File: src/rtl/data_upsampler_pkg.sv
// Shared rate encodings, line width and slice-count helper for the TX upsampler.
package data_upsampler_pkg;

    localparam int LINE_W = 32;

    localparam logic [1:0] RATE_4X = 2'b00;
    localparam logic [1:0] RATE_2X = 2'b01;
    localparam logic [1:0] RATE_1X = 2'b10;

    // Number of line words one payload word occupies at a given rate.
    function automatic logic [2:0] slices_per_word(input logic [1:0] rate);
        case (rate)
            RATE_4X: slices_per_word = 3'd4;
            RATE_2X: slices_per_word = 3'd2;
            default: slices_per_word = 3'd1;
        endcase
    endfunction

endpackage

File: src/rtl/data_upsampler_if.sv
// Payload input handshake: a word transfers on any rx_clk edge where din_valid and din_ready are both high.
interface data_upsampler_if;
    import data_upsampler_pkg::*;

    logic [LINE_W-1:0] din;
    logic              din_valid;
    logic              din_ready;

    modport master (output din, output din_valid, input din_ready);
    modport slave  (input din, input din_valid, output din_ready);

endinterface

File: src/rtl/data_upsampler_expand.sv
// upsample_expand: combinational slice selector and bit replicator, shared by payload and idle paths.
module upsample_expand
    import data_upsampler_pkg::*;
(
    input  logic [LINE_W-1:0] i_word,
    input  logic [1:0]        i_cnt,
    input  logic [1:0]        i_rate,
    output logic [LINE_W-1:0] o_line
);

    always_comb begin
        o_line = i_word;
        case (i_rate)
            RATE_4X: begin
                for (int i = 0; i < 8; i++) begin
                    o_line[4*i +: 4] = {4{i_word[{i_cnt, 3'b000} + 5'(i)]}};
                end
            end
            RATE_2X: begin
                for (int i = 0; i < 16; i++) begin
                    o_line[2*i +: 2] = {2{i_word[{i_cnt[0], 4'b0000} + 5'(i)]}};
                end
            end
            default: o_line = i_word;
        endcase
    end

endmodule

File: src/rtl/data_upsampler.sv
// data_upsampler: 2-entry FIFO feeding a 4x/2x/1x bit replicator onto a fixed-rate GTX TX word.
// Optional build macro DATA_UPSAMPLER_PRBS_EN replaces the constant idle fill with PRBS7.
module data_upsampler
    import data_upsampler_pkg::*;
#(
    parameter logic [31:0] IDLE_WORD = 32'h0000_0000,
    parameter int          CNT_W     = 16
) (
    input  logic               rx_clk,
    input  logic               reset,
    input  logic [1:0]         rate,
    data_upsampler_if.slave    s_in,
    output logic [LINE_W-1:0]  dout,
    output logic               busy,
    output logic               underflow,
    output logic [CNT_W-1:0]   word_cnt
);

    logic [LINE_W-1:0] r_mem [2];
    logic              r_wr_ptr;
    logic              r_rd_ptr;
    logic [1:0]        r_count;
    logic [1:0]        r_cnt;
    logic [1:0]        r_rate_q;
    logic [LINE_W-1:0] r_dout;
    logic              r_underflow;
    logic              r_popped;
    logic [CNT_W-1:0]  r_word_cnt;
    logic              r_ready_en;

    logic [1:0]        w_rate_in;
    logic [1:0]        w_rate;
    logic [2:0]        w_slices;
    logic              w_last;
    logic              w_empty;
    logic              w_full;
    logic              w_push;
    logic              w_pop;
    logic [LINE_W-1:0] w_head;
    logic [LINE_W-1:0] w_idle_src;
    logic [LINE_W-1:0] w_data_line;
    logic [LINE_W-1:0] w_idle_line;

    // A new rate only applies at a word boundary; mid-word the latched rate holds.
    assign w_rate_in = (rate == 2'b11) ? RATE_1X : rate;
    assign w_rate    = (r_cnt == 2'd0) ? w_rate_in : r_rate_q;
    assign w_slices  = slices_per_word(w_rate);
    assign w_last    = ({1'b0, r_cnt} == (w_slices - 3'd1));

    assign w_empty = (r_count == 2'd0);
    assign w_full  = (r_count == 2'd2);
    assign s_in.din_ready = r_ready_en & ~w_full;
    assign w_push  = s_in.din_valid & s_in.din_ready;
    assign w_pop   = ~w_empty & w_last;
    assign w_head  = r_mem[r_rd_ptr];

`ifdef DATA_UPSAMPLER_PRBS_EN
    logic [6:0] r_lfsr;
    logic [6:0] w_lfsr_nxt;
    logic [31:0] w_prbs_word;

    // PRBS7 x^7+x^6+1, 32 bits unrolled; the state is kept after 8/16/32 steps by rate.
    always_comb begin
        logic [6:0] v_s;
        logic       v_nb;
        v_s         = r_lfsr;
        v_nb        = 1'b0;
        w_prbs_word = '0;
        w_lfsr_nxt  = r_lfsr;
        for (int k = 0; k < 32; k++) begin
            v_nb           = v_s[6] ^ v_s[5];
            w_prbs_word[k] = v_nb;
            v_s            = {v_s[5:0], v_nb};
            if ((k == 7)  && (w_rate == RATE_4X)) w_lfsr_nxt = v_s;
            if ((k == 15) && (w_rate == RATE_2X)) w_lfsr_nxt = v_s;
            if ((k == 31) && (w_rate == RATE_1X)) w_lfsr_nxt = v_s;
        end
    end

    always_ff @(posedge rx_clk) begin
        if (reset) begin
            r_lfsr <= 7'h7F;
        end else if (w_empty) begin
            r_lfsr <= w_lfsr_nxt;
        end
    end

    assign w_idle_src = w_prbs_word;
`else
    assign w_idle_src = IDLE_WORD;
`endif

    upsample_expand u_exp_data (
        .i_word (w_head),
        .i_cnt  (r_cnt),
        .i_rate (w_rate),
        .o_line (w_data_line)
    );

    upsample_expand u_exp_idle (
        .i_word (w_idle_src),
        .i_cnt  (r_cnt),
        .i_rate (w_rate),
        .o_line (w_idle_line)
    );

    always_ff @(posedge rx_clk) begin
        if (reset) begin
            r_wr_ptr    <= 1'b0;
            r_rd_ptr    <= 1'b0;
            r_count     <= 2'd0;
            r_cnt       <= 2'd0;
            r_rate_q    <= RATE_1X;
            r_dout      <= '0;
            r_underflow <= 1'b0;
            r_popped    <= 1'b0;
            r_word_cnt  <= '0;
            r_ready_en  <= 1'b0;
        end else begin
            r_ready_en <= 1'b1;
            if (r_cnt == 2'd0) r_rate_q <= w_rate_in;

            if (w_push) begin
                r_mem[r_wr_ptr] <= s_in.din;
                r_wr_ptr        <= ~r_wr_ptr;
            end
            if (w_pop) r_rd_ptr <= ~r_rd_ptr;

            case ({w_push, w_pop})
                2'b10:   r_count <= r_count + 2'd1;
                2'b01:   r_count <= r_count - 2'd1;
                default: r_count <= r_count;
            endcase

            if (w_empty) begin
                r_dout <= w_idle_line;
                r_cnt  <= 2'd0;
            end else begin
                r_dout <= w_data_line;
                r_cnt  <= w_last ? 2'd0 : r_cnt + 2'd1;
            end

            if (w_pop) begin
                r_popped <= 1'b1;
                if (r_word_cnt != {CNT_W{1'b1}}) r_word_cnt <= r_word_cnt + 1'b1;
            end
            if (w_empty && r_popped) r_underflow <= 1'b1;
        end
    end

    assign dout      = r_dout;
    assign busy      = ~w_empty;
    assign underflow = r_underflow;
    assign word_cnt  = r_word_cnt;

endmodule

File: src/flat_wrapper.sv
// flat-port wrapper written by rule: the top's interface ports become plain ports
module data_upsampler_flat import data_upsampler_pkg::*;
#(
    parameter logic [31:0] IDLE_WORD = 32'h0000_0000,
    parameter int          CNT_W     = 16
)
  (rx_clk, reset, rate, dout, busy, underflow, word_cnt, s_in_din, s_in_din_valid, s_in_din_ready);
  data_upsampler_if s_in_i ();
  input  logic rx_clk;
  input  logic reset;
  input  logic [1:0] rate;
  output logic [LINE_W-1:0] dout;
  output logic busy;
  output logic underflow;
  output logic [CNT_W-1:0] word_cnt;
  input wire logic [$bits(s_in_i.din)-1:0] s_in_din;
  input wire logic [$bits(s_in_i.din_valid)-1:0] s_in_din_valid;
  output wire logic [$bits(s_in_i.din_ready)-1:0] s_in_din_ready;
  assign s_in_i.din = s_in_din;
  assign s_in_i.din_valid = s_in_din_valid;
  assign s_in_din_ready = s_in_i.din_ready;
  data_upsampler #(.IDLE_WORD(IDLE_WORD), .CNT_W(CNT_W)) u_core (.rx_clk(rx_clk), .reset(reset), .rate(rate), .s_in(s_in_i), .dout(dout), .busy(busy), .underflow(underflow), .word_cnt(word_cnt));
endmodule
File: config.mk
export PLATFORM = asap7
export DESIGN_NAME = data_upsampler_flat
export DESIGN_NICKNAME = d
export VERILOG_FILES = /design/src/rtl/data_upsampler_pkg.sv /design/src/rtl/data_upsampler_if.sv /design/src/rtl/data_upsampler_expand.sv /design/src/rtl/data_upsampler.sv /design/src/flat_wrapper.sv
export SDC_FILE = /design/constraint.sdc
export NUM_CORES = 1
export LEC_CHECK = 0
export ABC_AREA = 1
export BUFFER_PORTS_ARGS = -buffer_cell BUFx3_ASAP7_75t_R
export CORE_ASPECT_RATIO = 0.8
export CORE_MARGIN = 1.5
export CORE_UTILIZATION = 59
export CORNER = WC
export CTS_CLUSTER_SIZE = 40
export DETAILED_ROUTE_END_ITERATION = 10
export PLACE_DENSITY = 0.92
export SLEW_MARGIN = 20
export SYNTH_ARGS = -nofsm -noshare
export SYNTH_HDL_FRONTEND = slang
export SYNTH_SLANG_ARGS = --single-unit
File: constraint.sdc
# times in ps, capacitances in fF
create_clock -name rx_clk -period 513 [get_ports rx_clk]
set_input_delay 76.95 -clock rx_clk [delete_from_list [all_inputs] [get_ports rx_clk]]
set_output_delay 76.95 -clock rx_clk [all_outputs]
set_load 1 [all_outputs]
==> summary.txt, run 1 <==
Run status
  • Status: finished clean

Clock tree
  • Clock sinks: 124
  • CTS tree: done
  • Root Driver: BUFx4
  • CTS Buf Count: 17
  • Max H-tree Level: 4
  • CTS clk-pin slew, worst paths: 21 ps
  • Clock tree buffer depth: 2
  • Clock Latency Late Sink: 123 ps

Critical path
  • Worst Path Required: 607 ps
  • Crit path DAT: 587 ps
  • Crit path kind: flip-flop to flip-flop
  • Critical path peak fanout: 17
  • Startpoint Class: flip-flop
  • Worst Setup End Kind: flip-flop

Floorplanning
  • Core area: 150 sq um
  • Die height: 14.2 microns
  • Row Count: 40
  • IO Pins: 88
  • Width of the chip: 16.9 microns
  • Initial Utilization: 61.2%
  • Die Area: 240 sq um

Global route
  • Total grt overflow: 0
  • GRT Overall Usage: 9.38%
  • Largest net degree at the start of global routing: 66
  • First-pass GRT wire length: 2910 microns
  • Vias in the first global route: 6052

Synthesis
  • Post-synth top area cell: DFFHQNx1
  • Post-synthesis cell count: 754
  • Seq/Total Area, Yosys: 39.4%
  • Ys Warns: 1
  • FF+latch count, synth: 124
  • Share of the synthesized area in the top cell type: 39.4%
  • Syn Nets: 791
  • Synth unique cells: 21
  • Synth Cell Area: 91.7 sq um
  • Post-Syn Area per Cell: 0.122 sq um
  • Main area contributors after synthesis: DFFHQNx1 39%, AOI21x1 11%, NAND2x1 9.9%

Detailed routing
  • Drt wl/cell: 1.90 microns
  • DR vias/cell: 6.81
  • M3 wire length: 871 microns
  • Routed wire length: 1820 microns
  • TritonRoute pass-1 iters: 4
  • Drt drc: 0
  • M2 wire length: 682 microns
  • Via count: 6551
  • DRT antenna net count: 0
  • M4 wire len: 206 microns
  • First DRT Iteration DRCs: 119

Layout
  • Area Overhead vs Synth: 18.1%
  • Final #Nets: 909
  • Antenna cells: 0
  • Share of layout cells above drive strength 1: 31.6%
  • Area of the multi-input gates: 47.7 sq um
  • Layout fillers: 644
  • FF+latch area: 36.2 sq um
  • Most frequent cells in the layout: 123 x DFFHQNx1, 104 x NAND2x1, 98 x INVx1
  • Leading cell type in the layout, fill and taps excluded: DFFHQNx1

STA
  • Fin crit period: 494 ps
  • Slew HR: 34.1%
  • Slew @ Worst Pin: 211 ps
  • Max Clock Freq: 2.02 GHz
  • Hold WS: 7.44 ps
  • RSZ-0062 raised after global routing: no
  • Tcrit/Tclk final: 96.3%
  • # setup viols final: 0
  • Final hold violation count: 0
  • Worst Clk Skew: 7.69 ps
  • TNS Setup: 0 ps
  • Slew Limit Fails: 0

Power
  • Worst ir drop on vdd: 0.00341 V
  • Cell Pwr Density: 8970 mW/mm^2
  • Leakage power: 1410 nW

Place
  • Port Buffer Count: 87
  • HPWL after DPL: 1320 microns
  • Gpl congestion: 0.539

Run
  • Max-cap check violation count: 0

Min path
  • Hold Path Class: primary input to flip-flop
-- cell families (layout without fill, tap and decap cells) --
group           Yosys count  count (layout)  synth area share, %
simple gates            247             247                 24.0
compound gates          227             227                 25.7
buf+inv                 143             271                 8.61
flops                   124             124                 39.4
xor+xnor                 13              13                 2.27
-- synth_stat cells --
library cell / n
AND2x2: 40
AND3x1: 29
AO21x1: 76
AOI21x1: 83
BUFx12f: 1
BUFx2: 38
BUFx3: 1
BUFx6f: 2
DFFHQNx1: 124
INVx1: 99
INVx2: 1
INVx5: 1
NAND2x1: 104
NAND2x2: 2
NAND3x1: 3
NOR2x1: 65
NOR3x1: 1
OA21x2: 50
OAI21x1: 18
OR4x1: 3
XOR2x2: 13
-- report_power, final --
part           leakage, nW  internal (mW)  switching [mW]
Sequential             352          0.329          0.0326
Combinational          941          0.163           0.189
Clock                  113          0.171          0.0865
Total                 1410          0.662           0.308
-- area by class of cell --
cell class	instances	share of cell area (%)
inverters	101	4.16
clock buffers	27	4.98
multi-input cells	487	44.0
flip-flops and latches	124	33.4
well taps	80	2.15
clock inverters	2	0.135
repair buffers	141	11.2
-- critical path, stage by stage (launching register included) --
cell      delay (ps)
DFFHQNx1         108
BUFx2             55
NAND3x1           42
AOI21x1           28
NOR2x1            30
INVx1             23
OAI21x1           18
NOR2x1            32
NAND2x2           33
BUFx6f            49
NAND2x1           23
AOI21x1           19
-- path summary, 6_finish.rpt --
kind / start / end / slack (ps) / depth (start not counted)
max: u_core.r_cnt[0]$_SDFF_PP0_ / u_core.word_cnt[11]$_SDFFE_PP0P_ / 19 / 11
min: reset / u_core.word_cnt[12]$_SDFFE_PP0P_ / 7 / 2
max reg2reg: u_core.r_cnt[0]$_SDFF_PP0_ / u_core.word_cnt[11]$_SDFFE_PP0P_ / 19 / 11
min reg2reg: u_core.r_mem[1][10]$_DFFE_PP_ / u_core.r_mem[1][10]$_DFFE_PP_ / 98 / 2
-- metal layers --
layer | part of all wire (%) | global-route usage [%] | vias up
M1 | - | - | 2629
M2 | 37 | 22.0 | 3423
M3 | 48 | 17.9 | 427
M4 | 11 | 3.25 | 72
M5 | 3.5 | 2.77 | 0
M6 | 0 | 0 | 0
M7 | 0 | 0 | -
-- flip-flops by register name (all words and copies together), names as in the netlist, named ones only --
register,count
u_core.dout,32
u_core.r_cnt,2
u_core.r_count,2
u_core.r_mem,64
u_core.r_popped,1
u_core.r_rate_q,2
u_core.r_rd_ptr,1
u_core.r_ready_en,1
u_core.r_wr_ptr,1
u_core.underflow,1
u_core.word_cnt,16
-- timing repair --
action,CTS,global route
hold endpoints to repair,46,0
hold buffers,32,0
setup buffers,0,2
endpoints found under the setup margin,0,12
gates resized for setup,0,0
-- through the flow --
| stage | power, mW | setup slack [ps] | std cells | util [%] | instance area [sq um] |
|---|---|---|---|---|---|
| final | 0.972 | 19.1 | 962 | 72.3 | 108 |
| after global routing | 0.999 | 3.60 | 962 | 72.3 | 108 |
| after CTS | 0.967 | 22.2 | 958 | 71.9 | 108 |
| after detailed placement | 0.711 | 24.8 | 897 | 66.7 | 99.9 |
| after global placement | 0.703 | 40.0 | 897 | 66.7 | 99.9 |
| after floorplan | 0.654 | 25.3 | 754 | - | 91.7 |
No activity file was read; power rests on OpenSTA's default activity.
==> run 2, diff against run 1 <==
--- a/config.mk
+++ b/config.mk
@@ -7,7 +7,6 @@
 export LEC_CHECK = 0
 export ABC_AREA = 1
 export BUFFER_PORTS_ARGS = -buffer_cell BUFx3_ASAP7_75t_R
-export CORE_ASPECT_RATIO = 0.8
 export CORE_MARGIN = 1.5
 export CORE_UTILIZATION = 59
 export CORNER = WC
==> run 2 against run 1 <==
Against the previous run: global-route usage shrank 0.56 points; first-iteration DRC count shrank 10%; flip-flop and latch count is the same; clock power grew 2%; setup slack lost 0.27 ps; sequential share of layout area shrank 0.33 points; combinational power shrank 2%; design area grew 0.99%; sequential power is essentially flat; core utilization grew 0.23 points; non-clock buffer count grew 7; wire length shrank 7.1%.
==> summary.txt, run 2 (synthesized netlist as in run 1, its figures left out) <==
STA
  • Max Clock Freq: 2.02 GHz (about the same)
  • TNS Setup: 0 ps (unchanged)
  • # setup viols final: 0 (unchanged)
  • Tcrit/Tclk final: 96.3% (about the same)
  • Slew @ Worst Pin: 180 ps (-30.5 ps)
  • Slew Limit Fails: 0 (unchanged)
  • Worst Clk Skew: 9.30 ps (+1.61 ps)
  • Slew HR: 43.7% (+9.5 points)
  • RSZ-0062 raised after global routing: no
  • Final hold violation count: 0 (unchanged)
  • Fin crit period: 494 ps (+0.270 ps)

Place
  • Gpl congestion: 0.526 (-2.5%)
  • Placed Cells: 914 (+1.9%)
  • Port Buffer Count: 87 (unchanged)
  • HPWL after DPL: 1250 microns (-5.6%)

Power
  • Leakage power: 1420 nW (+1.3%)
  • Worst ir drop on vdd: 0.00284 V (-17%)
  • Cell Pwr Density: 8880 mW/mm^2 (-1.0%)

Clock tree
  • Post-CTS sizing: 0 (unchanged)
  • Max H-tree Level: 4 (unchanged)
  • Clock tree buffer depth: 2 (unchanged)
  • Root Driver: BUFx4
  • CTS Buf Count: 17 (unchanged)
  • Clock Latency Late Sink: 125 ps (+3 ps)
  • CTS clk-pin slew, worst paths: 22 ps (about the same)
  • Clock sinks: 124 (unchanged)
  • CTS tree: done

Global route
  • First-pass GRT wire length: 2780 microns (-4.7%)
  • Largest net degree at the start of global routing: 52 (-21%)
  • Vias in the first global route: 5904 (-2.4%)
  • Total grt overflow: 0 (unchanged)
  • GRT Overall Usage: 8.83% (-0.56 points)

Layout
  • Most frequent cells in the layout: 123 x DFFHQNx1, 104 x NAND2x1, 98 x INVx1
  • Antenna cells: 0 (unchanged)
  • Layout fillers: 682 (+5.9%)
  • Share of layout cells above drive strength 1: 32.4% (+0.77 points)
  • Leading cell type in the layout, fill and taps excluded: DFFHQNx1
  • Area Overhead vs Synth: 19.3%
  • Final #Nets: 916 (+0.77%)
  • FF+latch area: 36.2 sq um (unchanged)
  • Final Core Density: 72.5% (+0.23 points)
  • Largest reg by FF count: u_core.r_mem
  • Finished Layout Cells: 982 (+2.1%)
  • Max reg flops: 64 (unchanged)
  • Area of the multi-input gates: 47.7 sq um (unchanged)

Detailed routing
  • DR vias/cell: 6.49 (-4.6%)
  • Via count: 6377 (-2.7%)
  • DRT antenna net count: 0 (unchanged)
  • First DRT Iteration DRCs: 107 (-10%)
  • Routed wire length: 1690 microns (-7.1%)
  • Drt wl/cell: 1.73 microns (-9.0%)
  • Drt drc: 0 (unchanged)
  • TritonRoute pass-1 iters: 4 (unchanged)

Critical path
  • Reg2reg end: u_core.word_cnt[13]$_SDFFE_PP0P_
  • Startpoint Class: flip-flop
  • Reg2reg setup slack: 19 ps (about the same)
  • Worst Path Required: 610 ps (+4 ps)
  • R2r worst-path depth: 11 (unchanged)
  • Crit path kind: flip-flop to flip-flop
  • Crit path DAT: 591 ps (+4 ps)
  • Critical path peak fanout: 8 (-9)
  • Worst Setup End Kind: flip-flop
  • Reg2reg start: u_core.r_cnt[1]$_SDFF_PP0_

Floorplanning
  • Width of the chip: 15.5 microns (-8.7%)
  • Core area: 151 sq um (+0.68%)
  • Initial Utilization: 60.8% (-0.41 points)
  • Die Area: 239 sq um (-0.20%)
  • Die height: 15.5 microns (+9.3%)
  • IO Pins: 88 (unchanged)
  • Row Count: 45 (+13%)

Run
  • Max-cap check violation count: 0 (unchanged)

Min path
  • Hold Path Class: primary input to flip-flop
  • Worst min-delay path startpoint: s_in_din[11]
  • Worst Hold Path Cells: 3 (+1)
  • Worst-case hold path end point: u_core.r_mem[0][11]$_DFFE_PP_

Run status
  • Status: finished clean
[run 2: cell count changes in the layout (fill, tap and decap cells not counted)]
cell / change
BUFx5: -2
INVx3: +1
BUFx10: -3
INVx5: +2
BUFx2: +3
BUFx6f: +5
BUFx3: +2
BUFx4f: +2
[run 2: report_power, final]
group / internal (mW) / switching, mW
logic: 0.163 / 0.183
registers: 0.328 / 0.0334
clock network: 0.171 / 0.0913
[run 2: routing by layer]
layer,wire length (microns),part of all wire (%),GRT usage (%)
M2,628,37,19.7
M3,826,49,17.2
M4,180,11,3.51
M5,57,3.4,2.62
M6,0,0,0
M7,0,0,0
[run 2: worst max-delay path: stages, from the launching register on]
cell      delay (ps)
DFFHQNx1         102
BUFx6f            45
AOI21x1           29
INVx2             26
NAND2x2           32
NOR3x1            34
OAI21x1           30
NOR2x1            33
NAND2x2           48
BUFx6f            47
NAND2x1           18
AOI21x1           18
[run 2: area by class of cell]
type | instances | share of cell area, %
multi-input combinational | 487 | 43.6
sequential | 124 | 33.1
timing repair buffer | 148 | 11.6
clock buffer | 27 | 4.89
inverter | 101 | 4.12
tap | 90 | 2.40
clock inverter | 5 | 0.386
[run 2: what timing repair did]
action                                 4_1_cts  5_1_grt
setup buffers                                0        2
endpoints found under the hold margin       46        2
setup endpoints to repair                    0        8
hold buffers                                32        2
[run 2: worst max path at each step]
stage,endpoint,cells after the start,slack (ps),startpoint
6_report,u_core.word_cnt[13]$_SDFFE_PP0P_,11,19,u_core.r_cnt[1]$_SDFF_PP0_
5_1_grt,u_core.word_cnt[8]$_SDFFE_PP0P_,11,0.5,u_core.r_cnt[1]$_SDFF_PP0_
4_1_cts,u_core.word_cnt[14]$_SDFFE_PP0P_,11,21,u_core.r_cnt[1]$_SDFF_PP0_
3_5_place_dp,u_core.word_cnt[14]$_SDFFE_PP0P_,11,27,u_core.r_cnt[1]$_SDFF_PP0_
3_3_place_gp,u_core.word_cnt[0]$_SDFFE_PP0P_,11,35,u_core.r_cnt[1]$_SDFF_PP0_
2_1_floorplan,u_core.word_cnt[13]$_SDFFE_PP0P_,10,25,u_core.r_cnt[0]$_SDFF_PP0_
[run 2: metrics by stage]
step | worst slack [ps] | power [mW] | cell area [sq um] | hold WS (ps)
after floorplan | 25.3 | 0.654 | 91.7 | 89.7
after global placement | 34.7 | 0.705 | 101 | 96.8
after detailed placement | 27.2 | 0.709 | 101 | 97.3
after CTS | 21.0 | 0.971 | 109 | 3.02
after global routing | 0.456 | 1.00 | 109 | 2.89
final | 18.9 | 0.971 | 109 | 9.89
